--- src/rtl/alu_seq_pkg.sv ---
// alu_seq_pkg: shared definitions for the ALU operation sequencer.
//   state_t  - sequencer FSM states
//   COND_*   - execute-condition encodings for InstrCond
//   FLAG_*   - bit positions of Z C N O inside the 4-bit flag word
`timescale 1ns/1ps
package alu_seq_pkg;

    typedef enum logic [1:0] {
        IDLE,
        EXEC,
        CAPTURE,
        RESP
    } state_t;

    localparam logic [2:0] COND_ALWAYS = 3'b000;
    localparam logic [2:0] COND_Z      = 3'b001;
    localparam logic [2:0] COND_NZ     = 3'b010;
    localparam logic [2:0] COND_C      = 3'b011;
    localparam logic [2:0] COND_NC     = 3'b100;
    localparam logic [2:0] COND_N      = 3'b101;
    localparam logic [2:0] COND_O      = 3'b110;
    localparam logic [2:0] COND_NEVER  = 3'b111;

    localparam int FLAG_Z = 3;
    localparam int FLAG_C = 2;
    localparam int FLAG_N = 1;
    localparam int FLAG_O = 0;

endpackage

--- src/rtl/alu_op_sequencer_if.sv ---
// alu_op_sequencer_if: bundles the instruction handshake, the result
// handshake and the ALU-facing signals of the sequencer.
//   Instr*  - operation request (valid/ready) from the front end
//   Alu*    - registered operands/controls to the ALU, result/flags back
//   Res*    - result handshake back to the front end
//   Flags   - architectural Z C N O register
// Modports: slave = the sequencer, master = its environment.
`timescale 1ns/1ps
interface alu_op_sequencer_if #(
    parameter int WIDTH = 16,
    parameter int TAG_W = 3
);
    logic             InstrValid;
    logic             InstrReady;
    logic [4:0]       InstrFunSel;
    logic             InstrWF;
    logic [2:0]       InstrCond;
    logic [TAG_W-1:0] InstrTag;
    logic [WIDTH-1:0] InstrA;
    logic [WIDTH-1:0] InstrB;

    logic [WIDTH-1:0] AluA;
    logic [WIDTH-1:0] AluB;
    logic [4:0]       AluFunSel;
    logic             AluWF;
    logic [WIDTH-1:0] AluOut;
    logic [3:0]       AluFlags;

    logic             ResValid;
    logic             ResReady;
    logic [WIDTH-1:0] ResData;
    logic [TAG_W-1:0] ResTag;
    logic             ResSkipped;
    logic [3:0]       Flags;

    modport slave (
        input  InstrValid, InstrFunSel, InstrWF, InstrCond, InstrTag, InstrA, InstrB,
        input  AluOut, AluFlags, ResReady,
        output InstrReady, AluA, AluB, AluFunSel, AluWF,
        output ResValid, ResData, ResTag, ResSkipped, Flags
    );

    modport master (
        output InstrValid, InstrFunSel, InstrWF, InstrCond, InstrTag, InstrA, InstrB,
        output AluOut, AluFlags, ResReady,
        input  InstrReady, AluA, AluB, AluFunSel, AluWF,
        input  ResValid, ResData, ResTag, ResSkipped, Flags
    );

endinterface

--- src/rtl/alu_cond_eval.sv ---
// alu_cond_eval: combinational execute-condition check.
//   Flags in  4  current Z C N O flags
//   Cond  in  3  condition code (see COND_* in alu_seq_pkg)
//   take  out 1  high when the operation should execute
`timescale 1ns/1ps
module alu_cond_eval
    import alu_seq_pkg::*;
(
    input  logic [3:0] Flags,
    input  logic [2:0] Cond,
    output logic       take
);

    always_comb begin
        take = 1'b0;
        case (Cond)
            COND_ALWAYS: take = 1'b1;
            COND_Z:      take = Flags[FLAG_Z];
            COND_NZ:     take = ~Flags[FLAG_Z];
            COND_C:      take = Flags[FLAG_C];
            COND_NC:     take = ~Flags[FLAG_C];
            COND_N:      take = Flags[FLAG_N];
            COND_O:      take = Flags[FLAG_O];
            COND_NEVER:  take = 1'b0;
            default:     take = 1'b0;
        endcase
    end

endmodule

--- src/rtl/alu_op_sequencer.sv ---
// alu_op_sequencer: issue-side controller for the ALU. Accepts one
// operation at a time, conditionally drives it into the ALU, captures
// the registered result and flags, and returns it over a result handshake.
//   Clock  in  system clock, rising edge
//   Reset  in  asynchronous active-high reset
//   bus    slave modport of alu_op_sequencer_if (Instr*, Alu*, Res*, Flags)
`timescale 1ns/1ps
module alu_op_sequencer
    import alu_seq_pkg::*;
#(
    parameter int WIDTH = 16,
    parameter int TAG_W = 3
) (
    input logic               Clock,
    input logic               Reset,
    alu_op_sequencer_if.slave bus
);

    state_t state;
    state_t state_next;

    logic [WIDTH-1:0] alu_a;
    logic [WIDTH-1:0] alu_b;
    logic [4:0]       alu_fun_sel;
    logic             alu_wf;
    logic [WIDTH-1:0] res_data;
    logic [TAG_W-1:0] res_tag;
    logic             res_skipped;
    logic [3:0]       flags;
    logic             take;

    alu_cond_eval u_cond_eval (
        .Flags (flags),
        .Cond  (bus.InstrCond),
        .take  (take)
    );

    always_ff @(posedge Clock or posedge Reset) begin
        if (Reset) begin
            state <= IDLE;
        end else begin
            state <= state_next;
        end
    end

    always_comb begin
        state_next = state;
        case (state)
            IDLE: begin
                if (bus.InstrValid) begin
                    state_next = take ? EXEC : RESP;
                end
            end
            EXEC:    state_next = CAPTURE;
            CAPTURE: state_next = RESP;
            RESP: begin
                if (bus.ResReady) begin
                    state_next = IDLE;
                end
            end
            default: state_next = IDLE;
        endcase
    end

    always_ff @(posedge Clock or posedge Reset) begin
        if (Reset) begin
            alu_a       <= '0;
            alu_b       <= '0;
            alu_fun_sel <= '0;
            alu_wf      <= 1'b0;
            res_data    <= '0;
            res_tag     <= '0;
            res_skipped <= 1'b0;
            flags       <= '0;
        end else begin
            case (state)
                IDLE: begin
                    if (bus.InstrValid) begin
                        res_tag <= bus.InstrTag;
                        if (take) begin
                            alu_a       <= bus.InstrA;
                            alu_b       <= bus.InstrB;
                            alu_fun_sel <= bus.InstrFunSel;
                            alu_wf      <= bus.InstrWF;
                        end else begin
                            // Skipped: ALU-side registers keep their last issued values.
                            res_skipped <= 1'b1;
                            res_data    <= '0;
                        end
                    end
                end
                CAPTURE: begin
                    res_data    <= bus.AluOut;
                    res_skipped <= 1'b0;
                    if (alu_wf) begin
                        flags <= bus.AluFlags;
                    end
                end
                default: ;
            endcase
        end
    end

    // Ready is gated by Reset so it drops the moment reset asserts.
    assign bus.InstrReady = (state == IDLE) && !Reset;
    assign bus.ResValid   = (state == RESP);
    assign bus.AluA       = alu_a;
    assign bus.AluB       = alu_b;
    assign bus.AluFunSel  = alu_fun_sel;
    assign bus.AluWF      = alu_wf;
    assign bus.ResData    = res_data;
    assign bus.ResTag     = res_tag;
    assign bus.ResSkipped = res_skipped;
    assign bus.Flags      = flags;

endmodule

--- src/flat_wrapper.sv ---
// flat-port wrapper written by rule: the top's interface ports become plain ports
module alu_op_sequencer_flat import alu_seq_pkg::*;
#(
    parameter int WIDTH = 16,
    parameter int TAG_W = 3
)
  (Clock, Reset, bus_InstrValid, bus_InstrFunSel, bus_InstrWF, bus_InstrCond, bus_InstrTag, bus_InstrA, bus_InstrB, bus_AluOut, bus_AluFlags, bus_ResReady, bus_InstrReady, bus_AluA, bus_AluB, bus_AluFunSel, bus_AluWF, bus_ResValid, bus_ResData, bus_ResTag, bus_ResSkipped, bus_Flags);
  alu_op_sequencer_if #(.WIDTH(WIDTH), .TAG_W(TAG_W)) bus_i ();
  input logic Clock;
  input logic Reset;
  input wire logic [$bits(bus_i.InstrValid)-1:0] bus_InstrValid;
  input wire logic [$bits(bus_i.InstrFunSel)-1:0] bus_InstrFunSel;
  input wire logic [$bits(bus_i.InstrWF)-1:0] bus_InstrWF;
  input wire logic [$bits(bus_i.InstrCond)-1:0] bus_InstrCond;
  input wire logic [$bits(bus_i.InstrTag)-1:0] bus_InstrTag;
  input wire logic [$bits(bus_i.InstrA)-1:0] bus_InstrA;
  input wire logic [$bits(bus_i.InstrB)-1:0] bus_InstrB;
  input wire logic [$bits(bus_i.AluOut)-1:0] bus_AluOut;
  input wire logic [$bits(bus_i.AluFlags)-1:0] bus_AluFlags;
  input wire logic [$bits(bus_i.ResReady)-1:0] bus_ResReady;
  output wire logic [$bits(bus_i.InstrReady)-1:0] bus_InstrReady;
  output wire logic [$bits(bus_i.AluA)-1:0] bus_AluA;
  output wire logic [$bits(bus_i.AluB)-1:0] bus_AluB;
  output wire logic [$bits(bus_i.AluFunSel)-1:0] bus_AluFunSel;
  output wire logic [$bits(bus_i.AluWF)-1:0] bus_AluWF;
  output wire logic [$bits(bus_i.ResValid)-1:0] bus_ResValid;
  output wire logic [$bits(bus_i.ResData)-1:0] bus_ResData;
  output wire logic [$bits(bus_i.ResTag)-1:0] bus_ResTag;
  output wire logic [$bits(bus_i.ResSkipped)-1:0] bus_ResSkipped;
  output wire logic [$bits(bus_i.Flags)-1:0] bus_Flags;
  assign bus_i.InstrValid = bus_InstrValid;
  assign bus_i.InstrFunSel = bus_InstrFunSel;
  assign bus_i.InstrWF = bus_InstrWF;
  assign bus_i.InstrCond = bus_InstrCond;
  assign bus_i.InstrTag = bus_InstrTag;
  assign bus_i.InstrA = bus_InstrA;
  assign bus_i.InstrB = bus_InstrB;
  assign bus_i.AluOut = bus_AluOut;
  assign bus_i.AluFlags = bus_AluFlags;
  assign bus_i.ResReady = bus_ResReady;
  assign bus_InstrReady = bus_i.InstrReady;
  assign bus_AluA = bus_i.AluA;
  assign bus_AluB = bus_i.AluB;
  assign bus_AluFunSel = bus_i.AluFunSel;
  assign bus_AluWF = bus_i.AluWF;
  assign bus_ResValid = bus_i.ResValid;
  assign bus_ResData = bus_i.ResData;
  assign bus_ResTag = bus_i.ResTag;
  assign bus_ResSkipped = bus_i.ResSkipped;
  assign bus_Flags = bus_i.Flags;
  alu_op_sequencer #(.WIDTH(WIDTH), .TAG_W(TAG_W)) u_core (.Clock(Clock), .Reset(Reset), .bus(bus_i));
endmodule
--- config.mk ---
export PLATFORM = asap7
export DESIGN_NAME = alu_op_sequencer_flat
export DESIGN_NICKNAME = d
export VERILOG_FILES = /design/src/rtl/alu_seq_pkg.sv /design/src/rtl/alu_op_sequencer_if.sv /design/src/rtl/alu_cond_eval.sv /design/src/rtl/alu_op_sequencer.sv /design/src/flat_wrapper.sv
export SDC_FILE = /design/constraint.sdc
export NUM_CORES = 1
export LEC_CHECK = 0
export BUFFER_PORTS_ARGS = -buffer_cell BUFx2_ASAP7_75t_R
export CAP_MARGIN = 20
export CORE_MARGIN = 1
export CORE_UTILIZATION = 54
export CORNER = TC
export DETAILED_ROUTE_END_ITERATION = 16
export PLACE_DENSITY = 0.83
export SYNTH_ARGS = -nofsm -noshare
export SYNTH_HDL_FRONTEND = slang
export SYNTH_SLANG_ARGS = --single-unit
--- constraint.sdc ---
# times in ps, capacitances in fF
create_clock -name Clock -period 300 [get_ports Clock]
set_input_delay 45 -clock Clock [delete_from_list [all_inputs] [get_ports Clock]]
set_output_delay 45 -clock Clock [all_outputs]
set_load 1 [all_outputs]
==> results.yml, run 1 <==
clock_tree:
  root_buffer: "BUFx2"
  cts_buffers: 9
  htreeDepth: 3
  cts.path.max_buffers: 2
  cts_sinks: 64
  clk_pin_slew_ps: 36
  cts_tree: "built"
  clkLatencyLatePin_ps: 65
sta:
  worst_pin_slew_ps: 130.0
  hold_viol: 0
  maxSlewHeadroom_pct: 59.37
  slew_viol_final: 0
  period_needed_ps: 287.9
  fin_tns_setup_ps: 0
  finalCritPeriodShare_pct: 95.95
  postLayoutSetupSlackWorst_ps: 12.14
  clock.fmax_mhz: 3474
  rsz0062_at_grt: "false"
  skew_ps: 6.449
  setup_viol: 0
route:
  post_drt_wl_per_cell_um: 1.948
  ant_nets: 0
  drt-pass1-iter-count: 4
  viasPerCell: 7.022
  num_vias: 5224
  drt_iter0_drc: 125
  routed_wl_um: 1449
  drc: 0
logic_synthesis:
  synth_top_area_share_pct: 41.14
  synth_top_cells_by_area: "DFFASRHQNx1 (41%), OA21x2 (8.0%), NAND2x1 (6.8%), OR3x1 (6.8%), OR4x1 (6.7%)"
  synthArstFlopShare_pct: 100.0
  ys_top_cells_by_count: "DFFASRHQNx1 (64), INVx1 (64), NAND2x1 (46), OA21x2 (46), OR3x1 (46)"
  synthCells: 461
  synth.avg_cell_area_um2: 0.1279
  ys.flop_type: "DFFASRHQNx1"
  synth_area_um2: 58.98
  yosys.area.top_type: "DFFASRHQNx1"
  ys_seq_elements: 64
  yosys_warnings: 1
  yosysUniqueCellTypes: 28
  ys_seq_area_share_pct: 41.14
grt:
  m4_usage_pct: 4.026
  busiest_layer: "M2"
  gr-usage-m2_pct: 23.37
  grt_first_pass_wirelength_um: 2250
  grt_max_degree: 46
  grt_util_all_layers_pct: 11.31
  grt_pass1_vias: 4996
  grt-ovfl-total: 0
  grt_use_m3_pct: 23.02
layout:
  drive_gt1_share_pct: 39.37
  area_growth_syn_to_layout_pct: 25.91
  fin_cells: 744
  final_cell_area_um2: 74.26
  antennaDiodeCount: 0
  nets: 731
place:
  dp_cells: 705
  placed_area_um2: 71.00
  place_hpwl_um: 958.8
  pre_cts_slack_ps: 44.12
  gp_congestion: 0.5350
  portBuffers: 131
floorplanning:
  die_y_um: 12.45
  rows: 38
  initial_core_util_pct: 55.15
  io_pins: 132
  core-area_um2: 106.9
  fp.dieArea_um2: 155.0
  die_x_um: 12.45
power_and_ir_drop:
  p_leak_nw: 56.19
  peakVddDrop_mv: 6.290
  p_total_mw: 1.205
  powerDensity_mw_per_mm2: 16230
setup_path:
  worst-setup-path-type: "reg2reg"
  cp-start-kind: "flop"
  endpoint_kind: "flop"
  arrival_ps: 336
  crit_path_max_fanout: 45
  required_ps: 348
  rrSetupSlack_ps: 12
outcome:
  status: "finished, final reports clean"
flow_run:
  max_cap_viol_count: 0
worst_hold_path:
  min-delay-path-class: "in2reg"
## registers in the layout (all words and copies together) (netlist names)
name                   cells
u_core.bus.AluA           16
u_core.bus.AluB           16
u_core.bus.AluFunSel       5
u_core.bus.AluWF           1
u_core.bus.Flags           4
u_core.bus.ResData        16
u_core.bus.ResSkipped      1
u_core.bus.ResTag          3
u_core.state               2
## timing repair
item,in CTS,in global routing
setup endpoints to repair,0,1
hold endpoints to repair,14,10
setup buffers,0,1
hold buffers,15,7
resized for setup,0,3
## where the power goes
part / leakage [nW] / switching (mW) / total (mW) / internal, mW
combinational: 44.6 / 0.329 / 0.671 / 0.342
sequential: 9.94 / 0.0501 / 0.367 / 0.317
clock: 1.69 / 0.0976 / 0.167 / 0.0694
total: 56.2 / 0.477 / 1.21 / 0.729
## through the flow
stage	utilization (%)	hold WS [ps]
after floorplan	-	41.41
after global placement	66.40	60.11
after detailed placement	66.40	60.54
after CTS	68.83	0.5280
after global routing	69.44	6.816
final	69.44	13.15
## final timing paths
path / from / endpoint / cells past startpoint
setup / recovery: u_core.state[1]$_DFFE_PP0P_ / u_core.bus.AluA[7]$_DFFE_PP0P_ / 6
hold / removal: bus_InstrTag[2] / u_core.bus.ResTag[2]$_DFFE_PP0P_ / 3
hold reg to reg: u_core.bus.ResData[10]$_DFFE_PP0P_ / u_core.bus.ResData[10]$_DFFE_PP0P_ / 2
setup reg to reg: u_core.state[1]$_DFFE_PP0P_ / u_core.bus.AluA[7]$_DFFE_PP0P_ / 6
max in group asynchronous: Reset / u_core.bus.ResData[6]$_DFFE_PP0P_ / 4
min in group asynchronous: Reset / u_core.bus.Flags[1]$_DFFE_PP0P_ / 3
## layer usage
layer,wire length (um),part of all wire (%)
M6,0,0
M7,0,0
M4,188,13
M3,722,50
M5,94,6.5
M2,444,31
## worst max-delay path, cell delays in order, from the launching register on
cell         delay, ps
DFFASRHQNx1         70
INVx2               26
OR2x2               30
BUFx6f              30
NAND2x1             29
OA21x2              25
AND3x2              27
## kinds of logic after synthesis
group | share of synthesized area, %
and+or+nand+nor | 27.54
AOI/OAI and AO/OA | 18.86
other | 0.07417
DFF | 41.14
buffers and inverters | 12.39
## area by class of cell
type,count,area (um2)
Clock buffer,12,1.181
Clock inverter,4,0.3208
Fill cell,584,32.67
Inverter,69,3.120
Multi-Input combinational cell,285,27.37
Sequential cell,64,24.26
Tap cell,76,2.216
Tie cell,64,2.799
Timing Repair Buffer,170,12.99
## cells in the final DEF (no fill, tap or decap), types with 5 or more instances in the layout
master,netlist,final
DFFASRHQNx1,64,64
OR4x1,39,39
OR3x1,46,46
OA21x2,46,46
INVx1,64,63
INVx2,4,5
AND3x2,10,10
BUFx2,22,162
BUFx6f,8,6
AO21x1,42,42
AO32x1,6,6
TIEHIx1,1,64
BUFx3,9,11
AO32x2,10,10
NAND2x1,46,46
AND3x1,29,29
Power figures use the tool's default switching activity.
==> inputs of run 2 (changes only) <==
--- a/config.mk
+++ b/config.mk
@@ -7,6 +7,7 @@
 export LEC_CHECK = 0
 export BUFFER_PORTS_ARGS = -buffer_cell BUFx2_ASAP7_75t_R
 export CAP_MARGIN = 20
+export CORE_ASPECT_RATIO = 0.9
 export CORE_MARGIN = 1
 export CORE_UTILIZATION = 54
 export CORNER = TC
==> run 2 against run 1 <==
  * Power up 2.0%
  * Clock skew decreased by 3.3 ps
  * Routed wire length down 3.6%
  * Maximum frequency up 2.6%
==> results.yml, run 2 (synthesized netlist as in run 1, its figures left out) <==
place:
  portBuffers: 131
  placed_area_um2: 70.77
  gp_congestion: 0.5472
  place_hpwl_um: 933.9
setup_path:
  cp-start-kind: "flop"
  arrival_ps: 236
  required_ps: 255
  crit_path_max_fanout: 23
  endpoint_kind: "primary output"
  worst-setup-path-type: "reg2out"
  r2r-start: "u_core.state[0]$_DFFE_PP0P_"
  rr_worst_depth: 6
  crit_path_start: "u_core.state[0]$_DFFE_PP0P_"
worst_hold_path:
  min-delay-path-class: "in2reg"
  worstHoldStart: "bus_InstrTag[1]"
  worstHoldPathCells: 2
grt:
  grt_max_degree: 65
  grt-ovfl-total: 0
  grt_util_all_layers_pct: 11.13
  grt_first_pass_wirelength_um: 2225
  grt_pass1_vias: 4962
route:
  drt-pass1-iter-count: 4
  ant_nets: 0
  viasPerCell: 7.077
  m2Wirelength_um: 431
  wl_m4_um: 200
  m3_length_um: 683
  routed_wl_um: 1397
  drc: 0
  drt_iter0_drc: 197
  num_vias: 5053
  post_drt_wl_per_cell_um: 1.957
sta:
  skew_ps: 3.162
  fin_tns_setup_ps: 0
  hold_viol: 0
  slew_viol_final: 0
  rsz0062_at_grt: "false"
  worst_pin_slew_ps: 119.9
  clock.fmax_mhz: 3563
  setup_viol: 0
  maxSlewHeadroom_pct: 62.54
  finalCritPeriodShare_pct: 93.56
  period_needed_ps: 280.7
clock_tree:
  htreeDepth: 3
  ctsResizeCount: 0
  clkLatencyLatePin_ps: 61
  cts_buffers: 9
  cts_sinks: 64
  postCtsSetupRepairBufs: 0
  cts.path.max_buffers: 2
  clk_pin_slew_ps: 22
  root_buffer: "BUFx4"
  cts_tree: "built"
layout:
  area_growth_syn_to_layout_pct: 23.46
  layout_common_cells: "BUFx2 (133), DFFASRHQNx1 (64), TIEHIx1 (64)"
  final_common_cell: "BUFx2"
  nets: 705
  antennaDiodeCount: 0
  n_fill_cell: 604
  final_cell_area_um2: 72.81
  final_core_util_pct: 68.34
  drive_gt1_share_pct: 36.92
floorplanning:
  die_x_um: 13.02
  core-area_um2: 106.6
  fp.dieArea_um2: 155.1
  die_y_um: 11.91
  io_pins: 132
  rows: 36
  initial_core_util_pct: 55.35
power_and_ir_drop:
  powerDensity_mw_per_mm2: 16890
  power_frac_seq_pct: 29.8
  clkPwrFrac_pct: 16.8
  p_sw_mw: 0.4619
  pwr-share-comb_pct: 53.4
  p_leak_nw: 55.40
  power.internal_mw: 0.7677
  swShare_pct: 37.57
  peakVddDrop_mv: 5.766
flow_run:
  max_cap_viol_count: 0
outcome:
  status: "finished, final reports clean"
[run 2: cell types whose count changed in the layout (fill, tap and decap cells not counted), sizes merged]
cell / delta
INV: -3
BUF: -23
[run 2: final timing paths]
| kind | endpoint | slack (ps) |
|---|---|---|
| max reg2reg | u_core.bus.AluA[14]$_DFFE_PP0P_ | 24 |
| min | u_core.bus.ResTag[1]$_DFFE_PP0P_ | 5 |
| max | bus_InstrReady | 19 |
| min in group asynchronous | u_core.bus.ResData[0]$_DFFE_PP0P_ | 16 |
| max in group asynchronous | u_core.bus.AluA[14]$_DFFE_PP0P_ | 244 |
| min reg2reg | u_core.bus.ResData[9]$_DFFE_PP0P_ | 68 |
[run 2: final cells by class]
type	count	area [um2]	area share (%)
Sequential cell	64	24.26	33.32
Inverter	69	3.120	4.285
Clock inverter	1	0.07290	0.1001
Tap cell	72	2.100	2.883
Timing Repair Buffer	144	11.20	15.38
Clock buffer	15	1.895	2.603
Multi-Input combinational cell	285	27.37	37.59
Tie cell	64	2.799	3.845
[run 2: what timing repair did]
action / in CTS / in global routing
endpoints found under the setup margin: 0 / 0
hold buffers: 1 / 0
endpoints found under the hold margin: 1 / 0
[run 2: metal layers]
layer	part of all wire [%]	global-route usage, %	vias up
M2	31	23.42	2646
M1	-	-	1871
M3	49	23.07	442
M6	0	0	0
M4	14	3.892	94
M5	5.8	4.123	0
M7	0	0	-
[run 2: critical path, cell delays in order (launching register included)]
cell         delay [ps]
DFFASRHQNx1          71
BUFx3                44
NAND2x1              25
NOR2x1               12
BUFx2                20
[run 2: metrics by stage]
stage	setup slack, ps	hold slack, ps	std cells	total power, mW
after detailed placement	41.71	61.17	697	1.027
after CTS	19.71	2.914	714	1.232
after global routing	8.046	0.3282	714	1.278
after floorplan	47.21	41.41	524	0.9024
final	19.32	4.585	714	1.230
after global placement	47.11	61.08	697	1.017
[run 2: power by group through the flow]
stage | sequential, mW | combinational [mW] | clock (mW)
floorplan | 0.371 | 0.531 | 0
finish | 0.366 | 0.657 | 0.206
global route | 0.371 | 0.690 | 0.217
global placement | 0.371 | 0.646 | 0
CTS | 0.366 | 0.658 | 0.208
detailed placement | 0.372 | 0.655 | 0
==> inputs of run 3 (changes only) <==
--- a/config.mk
+++ b/config.mk
@@ -9,10 +9,12 @@
 export CAP_MARGIN = 20
 export CORE_ASPECT_RATIO = 0.9
 export CORE_MARGIN = 1
-export CORE_UTILIZATION = 54
+export CORE_UTILIZATION = 55
 export CORNER = TC
+export CTS_BUF_LIST = BUFx8_ASAP7_75t_R
 export DETAILED_ROUTE_END_ITERATION = 16
-export PLACE_DENSITY = 0.83
+export PLACE_DENSITY = 0.84
+export REMOVE_ABC_BUFFERS = 1
 export SYNTH_ARGS = -nofsm -noshare
 export SYNTH_HDL_FRONTEND = slang
 export SYNTH_SLANG_ARGS = --single-unit
==> run 3 against run 2 <==
  * Critical path depth did not move
  * Non-clock buffer count did not move
  * Cell area rose by 0.52%
  * Via count rose by 1.9%
  * Routed wire length rose by 3.0%
  * Sequential power barely moved
  * Clock skew rose by 0.18 ps
  * Sequential share of layout area fell by 0.17 points
  * Register-to-register slack improved by 5 ps
  * Utilization rose by 1.0 points
  * Critical endpoint unchanged
  * Largest power group unchanged
==> results.yml, run 3 (synthesized netlist as in run 1, its figures left out) <==
outcome:
  status: "finished, final reports clean"
layout:
  n_fill_cell: 584
  fin_cells: 714
  layout_common_cells: "BUFx2 (131), DFFASRHQNx1 (64), TIEHIx1 (64)"
  nets: 705
  drive_gt1_share_pct: 36.92
  final_common_cell: "BUFx2"
  final_core_util_pct: 69.38
  antennaDiodeCount: 0
  area_growth_syn_to_layout_pct: 24.10
grt:
  grt_first_pass_wirelength_um: 2283
  grt_max_degree: 65
  grt_pass1_vias: 5006
  m4_usage_pct: 4.019
  busiest_layer: "M2"
  gr-usage-m2_pct: 24.93
  grt-ovfl-total: 0
  grt_use_m3_pct: 23.41
  grt_util_all_layers_pct: 11.56
sta:
  maxSlewHeadroom_pct: 52.05
  rsz0062_at_grt: "false"
  fin_tns_setup_ps: 0
  setup_viol: 0
  slew_viol_final: 0
  holdWs_ps: 3.426
  worst_pin_slew_ps: 153.4
  clock.fmax_mhz: 3609
  skew_ps: 3.341
  period_needed_ps: 277.1
  hold_viol: 0
  finalCritPeriodShare_pct: 92.36
place:
  gp_congestion: 0.5514
  place_hpwl_um: 950.5
  portBuffers: 131
  dp_cells: 698
power_and_ir_drop:
  powerDensity_mw_per_mm2: 17190
  peakVddDrop_mv: 7.830
  p_leak_nw: 55.67
  p_total_mw: 1.258
  p_sw_mw: 0.4921
  power.internal_mw: 0.7661
  swShare_pct: 39.11
  pwr-share-comb_pct: 52.5
  clkPwrFrac_pct: 18.3
  power_frac_seq_pct: 29.2
setup_path:
  crit_path_max_fanout: 23
  worst-path-buf-inv: 2
  endpoint_kind: "primary output"
  r2r-start: "u_core.state[0]$_DFFE_PP0P_"
  rrSetupSlack_ps: 29
  cp_top_family: "flip-flops"
  worst-setup-path-type: "reg2out"
  critical_path.max_stage_delay_ps: 69
  worstReg2RegEnd: "u_core.bus.AluA[10]$_DFFE_PP0P_"
  rr_worst_depth: 6
  required_ps: 255
  cp-start-kind: "flop"
  path_cells: "BUFx3, NAND2x1, NOR2x1, BUFx2"
  arrival_ps: 232
  crit_slowest_cell: "DFFASRHQNx1"
clock_tree:
  cts.path.max_buffers: 2
  clkLatencyLatePin_ps: 54
  root_buffer: "BUFx8"
  ctsResizeCount: 0
  postCtsSetupRepairBufs: 0
  cts_tree: "built"
  cts_buffers: 9
  hold_buffers: 0
  clk_pin_slew_ps: 17
  cts_sinks: 64
  htreeDepth: 3
floorplanning:
  fp.dieArea_um2: 152.7
  die_x_um: 12.92
  core-area_um2: 105.5
  die_y_um: 11.82
  rows: 36
  io_pins: 132
  initial_core_util_pct: 55.90
route:
  drt_iter0_drc: 159
  viasPerCell: 7.211
  drt-pass1-iter-count: 4
  drc: 0
  routed_wl_um: 1439
  post_drt_wl_per_cell_um: 2.015
  ant_nets: 0
  num_vias: 5149
worst_hold_path:
  min-delay-path-class: "in2reg"
  worstHoldStart: "bus_ResReady"
  hold_end: "u_core.state[0]$_DFFE_PP0P_"
  worstHoldPathCells: 2
flow_run:
  max_cap_viol_count: 0
-- run 3: routing by layer --
| metal | part of all wire [%] | routed length (um) | vias to the layer above |
|---|---|---|---|
| M1 | - | - | 1871 |
| M2 | 31 | 444 | 2663 |
| M3 | 48 | 690 | 514 |
| M4 | 16 | 226 | 99 |
| M5 | 5.4 | 77 | 2 |
| M6 | 0 | 0 | 0 |
| M7 | 0 | 0 | - |
-- run 3: cell type report --
class	count	area (um2)	area share, %
multi-input combinational	285	27.37	37.39
sequential	64	24.26	33.15
timing repair buffer	144	11.10	15.16
inverter	69	3.120	4.263
tie	64	2.799	3.825
tap	72	2.100	2.869
clock buffer	9	1.575	2.151
clock inverter	7	0.8748	1.195
-- run 3: worst max-delay path by stage --
stage	start	slack, ps	endpoint	cells after the start
2_1_floorplan	u_core.state[0]$_DFFE_PP0P_	-95	u_core.bus.AluA[10]$_DFFE_PP0P_	5
3_3_place_gp	u_core.state[0]$_DFFE_PP0P_	42	u_core.bus.AluA[10]$_DFFE_PP0P_	5
3_5_place_dp	u_core.state[0]$_DFFE_PP0P_	37	u_core.bus.AluA[9]$_DFFE_PP0P_	5
4_1_cts	u_core.state[0]$_DFFE_PP0P_	25	bus_InstrReady	4
5_1_grt	u_core.state[0]$_DFFE_PP0P_	18	bus_InstrReady	4
6_report	u_core.state[0]$_DFFE_PP0P_	23	bus_InstrReady	4
-- run 3: metrics by stage --
stage	setup slack, ps	area [um2]
5_1_grt	17.68	73.19
6_report	22.91	73.19
2_1_floorplan	-95.22	57.53
3_5_place_dp	37.11	70.74
3_3_place_gp	42.18	70.74
4_1_cts	24.59	73.19
-- run 3: power groups by stage --
stage,clock [mW],sequential (mW),combinational [mW]
after floorplan,0,0.378,0.464
after global placement,0,0.371,0.646
after detailed placement,0,0.373,0.656
after CTS,0.230,0.368,0.660
after global routing,0.239,0.372,0.690
final,0.230,0.367,0.661
